==> config.mk <==
export PLATFORM = asap7
export DESIGN_NAME = softplus_rr_scheduler
export DESIGN_NICKNAME = d
export VERILOG_FILES = /design/src/rtl/softplus_sched_pkg.sv /design/src/rtl/softplus_rr_scheduler_rr_arbiter.sv /design/src/rtl/softplus_rr_scheduler.sv
export SDC_FILE = /design/constraint.sdc
export NUM_CORES = 1
export LEC_CHECK = 0
export BUFFER_PORTS_ARGS = -buffer_cell BUFx2_ASAP7_75t_R
export CAP_MARGIN = 20
export CORE_ASPECT_RATIO = 1.1
export CORE_MARGIN = 1
export CORE_UTILIZATION = 30
export CORNER = BC
export CTS_CLUSTER_DIAMETER = 30
export CTS_CLUSTER_SIZE = 8
export DETAILED_ROUTE_END_ITERATION = 10
export GPL_TIMING_DRIVEN = 0
export PLACE_DENSITY = 0.65
export SYNTH_ARGS = -nofsm -noshare
export SYNTH_HDL_FRONTEND = slang
export SYNTH_HIERARCHICAL = 1
export SYNTH_MINIMUM_KEEP_SIZE = 0
export SYNTH_SLANG_ARGS = --single-unit
==> constraint.sdc <==
# times in ps, capacitances in fF
create_clock -name clk_i -period 350 [get_ports clk_i]
set_input_delay 35 -clock clk_i [delete_from_list [all_inputs] [get_ports clk_i]]
set_output_delay 35 -clock clk_i [all_outputs]
set_load 10 [all_outputs]
==> src/rtl/softplus_sched_pkg.sv <==
// Shared defaults and tag type for the softplus round-robin scheduler.
package softplus_sched_pkg;

  localparam int DEF_BITSIZE = 16;
  localparam int DEF_NREQ    = 4;
  localparam int DEF_LAT     = 3;
  localparam int MAX_NREQ    = 8;

  // Width of a requester index; a lone requester still needs one bit.
  function automatic int idWidth(input int nreq);
    return (nreq > 1) ? $clog2(nreq) : 1;
  endfunction

  // Tag ids are sized for the largest supported requester count so one
  // struct type serves every NREQ instance.
  localparam int TAG_ID_W = idWidth(MAX_NREQ);

  typedef struct packed {
    logic                valid;
    logic [TAG_ID_W-1:0] id;
  } tag_t;

endpackage

==> src/rtl/softplus_rr_scheduler_rr_arbiter.sv <==
// Round-robin arbiter: grants the first active requester at or after a
// rotating pointer, which moves just past each granted requester.
module rr_arbiter
  import softplus_sched_pkg::*;
#(
  parameter int NREQ = DEF_NREQ
) (
  input  logic                     clk_i,
  input  logic                     reset_i,
  input  logic                     en_i,
  input  logic [NREQ-1:0]          req_i,
  output logic [NREQ-1:0]          gnt_o,
  output logic [idWidth(NREQ)-1:0] gntIdx_o,
  output logic                     gntValid_o
);

  localparam int IDW = idWidth(NREQ);

  logic [IDW-1:0] rrPtr_q, rrPtr_d;
  logic [IDW:0]   candIdx;
  logic [IDW-1:0] pickIdx;
  logic           found;

  // Scan forward from the pointer with wrap-around for the first request
  always_comb begin
    found   = 1'b0;
    pickIdx = '0;
    candIdx = '0;
    for (int off = 0; off < NREQ; off++) begin
      candIdx = {1'b0, rrPtr_q} + (IDW+1)'(off);
      if (candIdx >= (IDW+1)'(NREQ)) begin
        candIdx = candIdx - (IDW+1)'(NREQ);
      end
      if (!found && req_i[candIdx[IDW-1:0]]) begin
        found   = 1'b1;
        pickIdx = candIdx[IDW-1:0];
      end
    end
  end

  // Gate the grant with enable and reset, and compute the next pointer
  always_comb begin
    gntValid_o = found & en_i & reset_i;
    gntIdx_o   = pickIdx;
    gnt_o      = gntValid_o ? (NREQ'(1) << pickIdx) : '0;
    rrPtr_d    = rrPtr_q;
    if (gntValid_o) begin
      rrPtr_d = (pickIdx == IDW'(NREQ - 1)) ? '0 : pickIdx + IDW'(1);
    end
  end

  // Pointer register, cleared by the active-low synchronous reset
  always_ff @(posedge clk_i) begin
    if (!reset_i) begin
      rrPtr_q <= '0;
    end else begin
      rrPtr_q <= rrPtr_d;
    end
  end

endmodule

==> src/rtl/softplus_rr_scheduler.sv <==
// Shares one fixed-latency activation unit between NREQ requesters. A tag
// pipeline tracks each sample's owner so the result returns to that owner.
module softplus_rr_scheduler
  import softplus_sched_pkg::*;
#(
  parameter int BITSIZE = DEF_BITSIZE,
  parameter int NREQ    = DEF_NREQ,
  parameter int LAT     = DEF_LAT
) (
  input  logic                    clk_i,
  input  logic                    reset_i,
  input  logic                    en_i,
  input  logic [NREQ-1:0]         req_valid_i,
  input  logic [NREQ*BITSIZE-1:0] req_data_i,
  output logic [NREQ-1:0]         req_ready_o,
  output logic [BITSIZE-1:0]      act_in_o,
  input  logic [BITSIZE-1:0]      act_out_i,
  output logic [NREQ-1:0]         rsp_valid_o,
  output logic [BITSIZE-1:0]      rsp_data_o,
  output logic                    busy_o
);

  localparam int IDW = idWidth(NREQ);

  logic [NREQ-1:0]              gnt;
  logic [IDW-1:0]               gntIdx;
  logic                         gntValid;
  logic [NREQ-1:0][BITSIZE-1:0] reqData;
  logic [BITSIZE-1:0]           actIn_q, actIn_d;
  logic [BITSIZE-1:0]           rspData_q, rspData_d;
  logic [NREQ-1:0]              rspValid_q, rspValid_d;
  tag_t                         tagIn_d;
  tag_t                         tagLast;

  // Stage 0 travels alongside act_in; stages 1..LAT mirror the unit's
  // latency, so stage LAT lines up with act_out for that sample.
  tag_t tagPipe_q [LAT+1];

  rr_arbiter #(
    .NREQ(NREQ)
  ) uArbiter (
    .clk_i     (clk_i),
    .reset_i   (reset_i),
    .en_i      (en_i),
    .req_i     (req_valid_i),
    .gnt_o     (gnt),
    .gntIdx_o  (gntIdx),
    .gntValid_o(gntValid)
  );

  assign reqData     = req_data_i;
  assign req_ready_o = gnt;
  assign tagLast     = tagPipe_q[LAT];

  // Select the granted sample and build the tag for the new issue
  always_comb begin
    actIn_d = actIn_q;
    tagIn_d = '0;
    if (gntValid) begin
      actIn_d       = reqData[gntIdx];
      tagIn_d.valid = 1'b1;
      tagIn_d.id    = TAG_ID_W'(gntIdx);
    end
  end

  // Issue register and tag shift; the unit never stalls so neither do we
  always_ff @(posedge clk_i) begin
    if (!reset_i) begin
      actIn_q <= '0;
      for (int i = 0; i <= LAT; i++) begin
        tagPipe_q[i] <= '0;
      end
    end else begin
      actIn_q      <= actIn_d;
      tagPipe_q[0] <= tagIn_d;
      for (int i = 1; i <= LAT; i++) begin
        tagPipe_q[i] <= tagPipe_q[i-1];
      end
    end
  end

  // Route the unit output back to the owner named by the oldest tag
  always_comb begin
    rspValid_d = '0;
    rspData_d  = rspData_q;
    if (tagLast.valid) begin
      rspValid_d = NREQ'(1) << tagLast.id;
      rspData_d  = act_out_i;
    end
  end

  // Response register; reset drops any result still on its way back
  always_ff @(posedge clk_i) begin
    if (!reset_i) begin
      rspValid_q <= '0;
      rspData_q  <= '0;
    end else begin
      rspValid_q <= rspValid_d;
      rspData_q  <= rspData_d;
    end
  end

  // Busy while any tag stage still holds an issued sample
  always_comb begin
    busy_o = 1'b0;
    for (int i = 0; i <= LAT; i++) begin
      busy_o = busy_o | tagPipe_q[i].valid;
    end
  end

  assign act_in_o    = actIn_q;
  assign rsp_valid_o = rspValid_q;
  assign rsp_data_o  = rspData_q;

endmodule

==> results of run 1 <==
power by group:
group / total (mW) / internal, mW / switching [mW]
combinational: 0.155 / 0.0746 / 0.0804
sequential: 0.233 / 0.228 / 0.00590
clock: 0.133 / 0.0642 / 0.0683
cells in the mapped netlist (2+ instances only):
cell type	count
INVx2_ASAP7_75t_R	2
BUFx3_ASAP7_75t_R	11
OR3x1_ASAP7_75t_R	2
OR2x2_ASAP7_75t_R	16
DFFHQNx1_ASAP7_75t_R	50
AND2x2_ASAP7_75t_R	35
INVx1_ASAP7_75t_R	47
NAND2x1_ASAP7_75t_R	3
AO21x1_ASAP7_75t_R	34
OA211x2_ASAP7_75t_R	19
OR4x1_ASAP7_75t_R	2
AO222x2_ASAP7_75t_R	16
AND4x2_ASAP7_75t_R	3
BUFx6f_ASAP7_75t_R	3
AND3x1_ASAP7_75t_R	3
BUFx2_ASAP7_75t_R	4
AOI21x1_ASAP7_75t_R	2
NOR2x1_ASAP7_75t_R	27
metrics by stage:
step / setup slack, ps / hold slack, ps / total power [mW] / area (um^2)
final: 96.0 / 10.7 / 0.521 / 48.7
after global routing: 87.2 / 11.1 / 0.537 / 48.7
after CTS: 95.2 / 10.2 / 0.525 / 48.7
after detailed placement: 129 / 33.0 / 0.398 / 47.8
after global placement: 129 / 32.9 / 0.397 / 47.8
after floorplan: 155 / 32.8 / 0.357 / 36.1
routing by layer:
metal,vias up,track usage,share of wire
M7,-,0,0
M1,1224,-,-
M5,0,0.0292,0.068
M3,174,0.117,0.44
M2,1385,0.124,0.36
M4,70,0.0380,0.13
M6,0,0,0
how the worst max path moves through the flow:
stage               slack, ps        endpoint                start
global placement          129     act_in_o[9]       req_valid_i[2]
global route               87  req_ready_o[0]  uArbiter/rrPtr_q[1]
CTS                        95  req_ready_o[0]  uArbiter/rrPtr_q[1]
detailed placement        129     act_in_o[8]       req_valid_i[2]
finish                     96  req_ready_o[0]  uArbiter/rrPtr_q[1]
floorplan                 155    act_in_o[10]  uArbiter/rrPtr_q[1]
final cells by class:
cell class | count | area, um^2 | share of cell area
plain buffers | 19 | 1.81 | 0.0371
clock buffers | 8 | 0.933 | 0.0192
inverters | 50 | 2.25 | 0.0461
multi-input cells | 170 | 17.4 | 0.358
flip-flops and latches | 50 | 14.6 | 0.299
well taps | 84 | 2.45 | 0.0503
repair buffers | 127 | 9.26 | 0.190
critical path: cells and delay by family, from the launching register on:
kind	cells	cell delay [ps]
AOI/OAI and AO/OA	2	36
buffers and inverters	4	67
DFF	1	49
and+or+nand+nor	1	23
cells by family after synthesis:
family | share of synthesized area
flops | 0.404
xor+xnor | 0.00485
simple gates | 0.241
compound gates | 0.238
buf+inv | 0.112
state kept, by name, indices dropped and copies added (netlist names):
register,count
act_in_o,16
rsp_data_o,16
tagPipe_q,12
rsp_valid_o,4
uArbiter/rrPtr_q,2
==> results.py, run 1 <==
metrics = {
    "hold_path": {
        "holdCritPathClass": "primary input to flop",
        "min_delay_path_depth": 3,
        "hold-path-endpoint": "uArbiter/rrPtr_q[1]",
        "holdCritStartpoint": "reset_i",
    },
    "logic_synthesis": {
        "synth_seq_area_share": 0.404,
        "main_synth_ff_type": "DFFHQNx1_ASAP7_75t_R",
        "synthDominantAreaCellType": "DFFHQNx1_ASAP7_75t_R",
        "postSynthAreaPerCell_um2": 0.125,
        "postSynth.asyncResetShare": 0,
        "netlist.area_leader.share": 0.404,
        "yosysWarnings": 33,
        "synth.cell_area_um2": 36.1,
        "yosys-top-cells-area": "DFFHQNx1_ASAP7_75t_R, AND2x2_ASAP7_75t_R, AO21x1_ASAP7_75t_R",
        "yosys.cell_types.count": 28,
        "yosys_register_bits": 50,
        "synth_cells": 289,
        "synth.net_count": 376,
    },
    "final_layout": {
        "post_route_non_filler_standard_cell_count": 508,
        "fillCellCount": 630,
        "final_util": 0.412,
        "antenna_cells_inserted": 0,
        "highest_count_cells_in_the_layout_ignoring_fill_and_taps": "BUFx2_ASAP7_75t_R, DFFHQNx1_ASAP7_75t_R, INVx1_ASAP7_75t_R",
        "number_of_nets_in_the_finished_design": 510,
        "flow.area_growth_from_synthesis_pct": 35.0,
        "drive_gt1_frac": 0.592,
        "final_common_cell": "BUFx2_ASAP7_75t_R",
    },
    "route": {
        "starting_drc_count_in_detailed_routing": 84,
        "drcViolationCount": 0,
        "vias_per_cell": 5.62,
        "route.layer.m2.wl_um": 300,
        "dr_wl_m4_um": 107,
        "wl_per_cell_um": 1.65,
        "final_antenna_net_count": 0,
        "dr_total_vias": 2853,
        "m3_wirelength_um": 372,
        "firstDrtPassIters": 4,
        "routed_wirelength_um": 838,
    },
    "clock_network": {
        "clock-sinks": 50,
        "cts_setup_buffers": 0,
        "cts.reportedPaths.clkPinSlew_ps": 20,
        "worstSkewPairLatency_ps": 43,
        "cts_root_buf": "BUFx4_ASAP7_75t_R",
        "post_cts.resized_instances": 0,
        "hold_buffers": 0,
        "cts_buffers": 5,
        "clock_tree.htree_level_count": 2,
        "cts_tree": "built",
        "cts.path.max_buffers": 2,
    },
    "critical_path": {
        "worst_r2r_endpoint": "act_in_o[8]",
        "worst_ep_arrival_time_ps": 219,
        "path_class": "flop to primary output",
        "rr_startpoint": "uArbiter/rrPtr_q[1]",
        "critical_path.endpoint_type": "primary output",
        "cpPeakStageDelay_ps": 49,
        "critPathRequiredTime_ps": 315,
        "critPathSlowestCell": "DFFHQNx1_ASAP7_75t_R",
        "timing.reg2reg.worst_path_depth": 7,
        "timing.critical_path.cells": "INVx1 > AOI21x1 > OA211x2 > BUFx6f > OR3x1 > INVx2 > BUFx2",
        "reg2reg_setup_slack_ps": 143,
        "worst-path-max-fanout": 8,
        "startpoint_type": "flop",
    },
    "global_routing": {
        "grt_pass1_vias": 2939,
        "grt_overflow": 0,
        "grt_max_degree": 15,
        "first_pass_grt_wire_length_um": 1360,
        "grt.total_usage": 0.0625,
    },
    "timing": {
        "timing_worst_slew_pin_value_ps": 73.4,
        "final_period_minus_worst_setup_slack_ps": 254,
        "worst_clock_skew_ps": 2.10,
        "achievable-frequency_mhz": 3940,
        "drv_slew": 0,
        "slew-limit-headroom": 0.771,
        "grt_setup_unrepaired": "false",
        "setup_total_negative_slack_ps": 0,
        "report.final.setup_viol": 0,
        "layout_worst_path_cycle_share": 0.726,
        "timing.final.hold_violations": 0,
    },
    "place": {
        "port_buffers": 127,
        "detailedPlacementHpwl_um": 679,
        "place.gp.congestion": 0.547,
        "placed_cells_incl_taps": 500,
    },
    "floorplanning": {
        "fp.dieArea_um2": 168,
        "dieHeight_um": 13.5,
        "io-pin-count": 128,
        "core.rowCount": 42,
        "start_util": 0.305,
        "placeable_core_region_um2": 118,
        "die_x_um": 12.5,
    },
    "power": {
        "power.leakage_nw": 31.2,
        "worst_ir_drop_on_vdd_v": 0.00317,
        "powerDensity_nw_per_um2": 10700,
    },
    "job": {
        "maxCapViolations": 0,
    },
    "run_status": {
        "run_status": "complete, no violations",
    },
}
Note: power is estimated with default switching activity, not from simulation.
==> inputs of run 2 (changes only) <==
==> constraint.sdc (replaced) <==
# times in ps, capacitances in fF
create_clock -name clk_i -period 235 [get_ports clk_i]
set_input_delay 23.5 -clock clk_i [delete_from_list [all_inputs] [get_ports clk_i]]
set_output_delay 23.5 -clock clk_i [all_outputs]
set_load 10 [all_outputs]
==> results.py, run 2 (synthesis results as in run 1) <==
metrics = {
    "floorplanning": {
        "placeable_core_region_um2": 118,
        "dieHeight_um": 13.5,
        "die_x_um": 12.5,
        "io-pin-count": 128,
        "start_util": 0.305,
        "fp.dieArea_um2": 168,
        "core.rowCount": 42,
    },
    "global_routing": {
        "grt_max_degree": 15,
        "grt.total_usage": 0.0625,
        "grt_overflow": 0,
        "grt_pass1_vias": 2937,
        "first_pass_grt_wire_length_um": 1360,
    },
    "critical_path": {
        "critPathLaunch": "uArbiter/rrPtr_q[1]",
        "worst_ep_arrival_time_ps": 207,
        "worst_r2r_endpoint": "act_in_o[8]",
        "critical_path.endpoint_type": "primary output",
        "startpoint_type": "flop",
        "critPathRequiredTime_ps": 212,
        "timing.reg2reg.worst_path_depth": 7,
        "path_class": "flop to primary output",
        "worst-path-max-fanout": 8,
        "rr_startpoint": "uArbiter/rrPtr_q[1]",
        "reg2reg_setup_slack_ps": 27,
    },
    "clock_network": {
        "clock-sinks": 50,
        "cts_buffers": 5,
        "cts.reportedPaths.clkPinSlew_ps": 20,
        "cts_root_buf": "BUFx4_ASAP7_75t_R",
        "clock_tree.htree_level_count": 2,
        "cts_tree": "built",
        "worstSkewPairLatency_ps": 43,
        "cts.path.max_buffers": 2,
    },
    "route": {
        "drcViolationCount": 0,
        "firstDrtPassIters": 4,
        "vias_per_cell": 5.59,
        "dr_total_vias": 2841,
        "starting_drc_count_in_detailed_routing": 90,
        "wl_per_cell_um": 1.65,
        "final_antenna_net_count": 0,
        "routed_wirelength_um": 837,
    },
    "power": {
        "power.leakage_nw": 31.5,
        "worst_ir_drop_on_vdd_v": 0.00472,
        "powerDensity_nw_per_um2": 15900,
    },
    "place": {
        "placedInstanceArea_um2": 47.8,
        "place.gp.congestion": 0.547,
        "detailedPlacementHpwl_um": 679,
        "port_buffers": 127,
        "placed_cells_incl_taps": 500,
    },
    "hold_path": {
        "holdCritPathClass": "primary input to flop",
        "hold-path-endpoint": "uArbiter/rrPtr_q[1]",
        "min_delay_path_depth": 3,
        "holdCritStartpoint": "reset_i",
    },
    "final_layout": {
        "final_area_um2": 48.8,
        "highest_count_cells_in_the_layout_ignoring_fill_and_taps": "BUFx2_ASAP7_75t_R, DFFHQNx1_ASAP7_75t_R, INVx1_ASAP7_75t_R",
        "flow.area_growth_from_synthesis_pct": 35.4,
        "multi_input_area_um2": 17.4,
        "fillCellCount": 635,
        "antenna_cells_inserted": 0,
        "post_route_non_filler_standard_cell_count": 508,
        "drive_gt1_frac": 0.597,
        "number_of_nets_in_the_finished_design": 510,
        "final_common_cell": "BUFx2_ASAP7_75t_R",
        "ff_latch_area_um2": 14.6,
    },
    "run_status": {
        "run_status": "complete, no violations",
    },
    "timing": {
        "timing.final.hold_violations": 0,
        "drv_slew": 0,
        "timing_worst_slew_pin_value_ps": 73.3,
        "worst_clock_skew_ps": 2.09,
        "final_period_minus_worst_setup_slack_ps": 230,
        "slew-limit-headroom": 0.771,
        "layout_worst_path_cycle_share": 0.979,
        "setup_total_negative_slack_ps": 0,
        "grt_setup_unrepaired": "true",
        "achievable-frequency_mhz": 4350,
        "report.final.setup_viol": 0,
    },
    "job": {
        "maxCapViolations": 0,
    },
}
==> run 2: critical path, cell delays in order (launching register included) <==
cell and delay [ps]:
DFFHQNx2_ASAP7_75t_R 52, OR3x1_ASAP7_75t_R 23, OA211x2_ASAP7_75t_R 27, BUFx6f_ASAP7_75t_R 16
OR3x1_ASAP7_75t_R 22, INVx2_ASAP7_75t_R 7, BUFx6f_ASAP7_75t_R 15
==> run 2: how the worst max path moves through the flow <==
stage,cells past startpoint,slack [ps],to
6_report,6,5,req_ready_o[0]
5_1_grt,7,-2,req_ready_o[0]
4_1_cts,6,0.1,req_ready_o[0]
3_5_place_dp,7,23,act_in_o[8]
3_3_place_gp,7,25,act_in_o[9]
2_1_floorplan,7,40,act_in_o[10]
==> run 2: routing by layer <==
metal	vias up	routed length [um]	track usage
M6	0	0	0
M4	67	106	0.0380
M1	1224	-	-
M7	-	0	0
M3	169	369	0.117
M2	1381	302	0.124
M5	0	59	0.0292
==> run 2: area by class of cell <==
| cell class | count | share of cell area |
|---|---|---|
| clock buffers | 8 | 0.0191 |
| inverters | 50 | 0.0463 |
| plain buffers | 19 | 0.0370 |
| repair buffers | 127 | 0.192 |
| flip-flops and latches | 50 | 0.299 |
| multi-input cells | 170 | 0.357 |
| well taps | 84 | 0.0501 |
==> run 2: through the flow <==
stage	total power, mW	hold WS, ps	worst slack [ps]	utilization
after floorplan	0.532	22.3	40.2	-
after global placement	0.592	32.9	25.1	0.404
after detailed placement	0.593	33.0	22.9	0.404
after CTS	0.783	0.728	0.149	0.413
after global routing	0.801	1.38	-1.53	0.413
final	0.777	0.943	4.88	0.413
==> run 2: where the power goes <==
| group | switching (mW) | total, mW | internal [mW] |
|---|---|---|---|
| Combinational | 0.120 | 0.232 | 0.112 |
| Clock | 0.102 | 0.197 | 0.0956 |
| Sequential | 0.00896 | 0.348 | 0.339 |
| Total | 0.230 | 0.777 | 0.547 |
==> run 2: what timing repair did <==
action                     CTS  global route
pin swaps                    0             1
setup endpoints to repair    2             3
hold buffers                 0             0
hold endpoints to repair     0             0
setup buffers                0             0
gates resized for setup      3             4
==> inputs of run 3 (changes only) <==
--- a/config.mk
+++ b/config.mk
@@ -5,17 +5,17 @@
 export SDC_FILE = /design/constraint.sdc
 export NUM_CORES = 1
 export LEC_CHECK = 0
+export ABC_AREA = 1
 export BUFFER_PORTS_ARGS = -buffer_cell BUFx2_ASAP7_75t_R
 export CAP_MARGIN = 20
 export CORE_ASPECT_RATIO = 1.1
-export CORE_MARGIN = 1
 export CORE_UTILIZATION = 30
 export CORNER = BC
 export CTS_CLUSTER_DIAMETER = 30
 export CTS_CLUSTER_SIZE = 8
 export DETAILED_ROUTE_END_ITERATION = 10
 export GPL_TIMING_DRIVEN = 0
-export PLACE_DENSITY = 0.65
+export PLACE_DENSITY = 0.63
 export SYNTH_ARGS = -nofsm -noshare
 export SYNTH_HDL_FRONTEND = slang
 export SYNTH_HIERARCHICAL = 1
==> results.py, run 3 <==
metrics = {
    "run_status": {
        "run_status": "complete, but fails checks",
        "failing_checks": "setup timing",
    },
    "final_layout": {
        "antenna_cells_inserted": 0,
        "highest_count_cells_in_the_layout_ignoring_fill_and_taps": "BUFx2_ASAP7_75t_R, NOR2x1_ASAP7_75t_R, INVx1_ASAP7_75t_R",
        "multi_input_area_um2": 25.7,
        "number_of_nets_in_the_finished_design": 624,
        "final_util": 0.421,
        "drive_gt1_frac": 0.455,
        "flow.area_growth_from_synthesis_pct": 37.5,
        "fillCellCount": 768,
        "ff_latch_area_um2": 14.6,
        "final_common_cell": "BUFx2_ASAP7_75t_R",
    },
    "clock_network": {
        "cts_tree": "built",
        "cts_root_buf": "BUFx4_ASAP7_75t_R",
        "cts.path.max_buffers": 2,
        "cts_buffers": 5,
        "cts.reportedPaths.clkPinSlew_ps": 21,
        "clock-sinks": 50,
        "hold_buffers": 0,
        "worstSkewPairLatency_ps": 43,
        "clock_tree.htree_level_count": 2,
    },
    "floorplanning": {
        "start_util": 0.306,
        "io-pin-count": 128,
        "placeable_core_region_um2": 148,
        "core.rowCount": 47,
        "die_x_um": 13.7,
        "fp.dieArea_um2": 204,
        "dieHeight_um": 14.9,
    },
    "route": {
        "final_antenna_net_count": 0,
        "firstDrtPassIters": 3,
        "dr_total_vias": 3481,
        "vias_per_cell": 5.51,
        "starting_drc_count_in_detailed_routing": 54,
        "drcViolationCount": 0,
        "wl_per_cell_um": 1.64,
        "routed_wirelength_um": 1040,
    },
    "place": {
        "place.gp.congestion": 0.565,
        "detailedPlacementHpwl_um": 850,
        "port_buffers": 127,
    },
    "timing": {
        "layout_worst_path_cycle_share": 1.17,
        "drv_slew": 0,
        "report.final.setup_viol": 21,
        "grt_setup_unrepaired": "true",
        "final_period_minus_worst_setup_slack_ps": 276,
        "final_critical_path_setup_slack_ps": -40.9,
        "timing.final.hold_violations": 0,
        "slew-limit-headroom": 0.857,
        "timing_worst_slew_pin_value_ps": 45.8,
        "achievable-frequency_mhz": 3620,
        "worst_clock_skew_ps": 2.25,
        "setup_total_negative_slack_ps": -638,
    },
    "critical_path": {
        "timing.reg2reg.worst_path_depth": 14,
        "worst-path-max-fanout": 8,
        "worst_ep_arrival_time_ps": 252,
        "critical_path.endpoint_type": "primary output",
        "rr_startpoint": "uArbiter/rrPtr_q[0]",
        "critPathRequiredTime_ps": 212,
        "startpoint_type": "flop",
        "reg2reg_setup_slack_ps": -35,
        "worst_r2r_endpoint": "act_in_o[9]",
        "path_class": "flop to primary output",
    },
    "hold_path": {
        "min_delay_path_depth": 3,
        "hold-path-endpoint": "rsp_data_o[15]",
        "holdCritStartpoint": "act_out_i[15]",
        "holdCritPathClass": "primary input to flop",
    },
    "logic_synthesis": {
        "synthDominantAreaCellType": "DFFHQNx1_ASAP7_75t_R",
        "synth.cell_area_um2": 45.4,
        "yosysWarnings": 33,
        "synth_seq_area_share": 0.321,
        "postSynthAreaPerCell_um2": 0.119,
        "synth_cells": 380,
        "yosys_register_bits": 50,
        "synth.net_count": 467,
        "postSynth.asyncResetShare": 0,
        "main_synth_ff_type": "DFFHQNx1_ASAP7_75t_R",
        "netlist.area_leader.share": 0.321,
        "yosysMostFrequentCell": "NOR2x1_ASAP7_75t_R",
        "yosys-top-cells-area": "DFFHQNx1_ASAP7_75t_R, NOR2x1_ASAP7_75t_R, AOI21x1_ASAP7_75t_R",
        "synth_common_cells": "NOR2x1_ASAP7_75t_R, INVx1_ASAP7_75t_R, DFFHQNx1_ASAP7_75t_R",
        "yosys.cell_types.count": 25,
    },
    "power": {
        "powerDensity_nw_per_um2": 45800,
        "worst_ir_drop_on_vdd_v": 0.0110,
        "power.leakage_nw": 39.1,
    },
    "global_routing": {
        "grt.total_usage": 0.0631,
        "grt_overflow": 0,
        "first_pass_grt_wire_length_um": 1670,
        "grt_pass1_vias": 3671,
        "grt_max_degree": 16,
    },
    "job": {
        "maxCapViolations": 0,
    },
}
==> run 3: changes by cell type after synthesis, moves of 17 or more <==
cell,before,now
NOR2x1_ASAP7_75t_R,27,67
OA21x2_ASAP7_75t_R,1,33
AO21x1_ASAP7_75t_R,34,17
AOI21x1_ASAP7_75t_R,2,35
OA211x2_ASAP7_75t_R,19,0
NAND2x1_ASAP7_75t_R,3,42
OAI21x1_ASAP7_75t_R,1,24
AND2x2_ASAP7_75t_R,35,2
==> run 3: how the worst max path moves through the flow <==
stage,from,end,slack [ps]
finish,uArbiter/rrPtr_q[0],req_ready_o[2],-41
global placement,uArbiter/rrPtr_q[0],act_in_o[9],-34
detailed placement,uArbiter/rrPtr_q[0],act_in_o[9],-36
floorplan,uArbiter/rrPtr_q[0],act_in_o[2],-17
global route,uArbiter/rrPtr_q[0],req_ready_o[2],-52
CTS,uArbiter/rrPtr_q[0],req_ready_o[2],-41
==> run 3: final cells by class <==
cell class              instances  area share
multi-input cells             251       0.412
repair buffers                151       0.196
flip-flops and latches         50       0.234
clock buffers                   8      0.0208
well taps                      94      0.0440
inverters                      57      0.0426
plain buffers                  21      0.0510
==> run 3: kinds of logic after synthesis <==
group                     Yosys count  synth area share
and+or+nand+nor                   140             0.300
buffers and inverters              79             0.114
DFF                                50             0.321
xor gates and xnor gates            1           0.00354
AOI/OAI and AO/OA                 110             0.261
==> run 3: through the flow <==
stage	hold WS [ps]	power, mW	setup WS (ps)	cell area, um^2	std cells
floorplan	29.7	2.06	-16.5	45.6	380
global placement	32.8	2.26	-34.2	57.6	601
detailed placement	33.0	2.27	-36.3	57.6	601
CTS	1.46	2.86	-40.7	61.7	625
global route	0.230	2.97	-52.4	62.4	632
finish	2.57	2.86	-40.9	62.4	632
==> run 3: repair_timing <==
action | in CTS | in global routing
gates resized for setup | 29 | 6
setup buffers | 13 | 8
setup endpoints to repair | 22 | 22
endpoints found under the hold margin | 0 | 0
pin swaps | 10 | 10
cloned | 3 | 0
==> run 3: power by group <==
part | leakage [nW] | switching, mW | internal, mW
Sequential | 8.26 | 0.0258 | 0.377
Clock | 1.15 | 0.106 | 0.147
Combinational | 29.7 | 1.25 | 0.947
==> run 3: worst max-delay path: stages (launching register included) <==
cell and delay [ps]:
DFFHQNx2_ASAP7_75t_R 55, BUFx12f_ASAP7_75t_R 19, NAND2x2_ASAP7_75t_R 9, NAND2x2_ASAP7_75t_R 11
NOR2x2_ASAP7_75t_R 13, NAND2x2_ASAP7_75t_R 11, NOR2x2_ASAP7_75t_R 15, AND2x4_ASAP7_75t_R 18
INVx1_ASAP7_75t_R 8, OAI21x1_ASAP7_75t_R 14, NOR2x1_ASAP7_75t_R 12, BUFx6f_ASAP7_75t_R 17
==> run 3: routing by layer <==
layer / wire [um] / track usage / vias up / part of all wire
M1: - / - / 1497 / -
M2: 386 / 0.125 / 1726 / 0.37
M3: 487 / 0.128 / 186 / 0.47
M4: 82 / 0.0223 / 72 / 0.079
M5: 81 / 0.0332 / 0 / 0.078
M6: 0 / 0 / 0 / 0
M7: 0 / 0 / - / 0
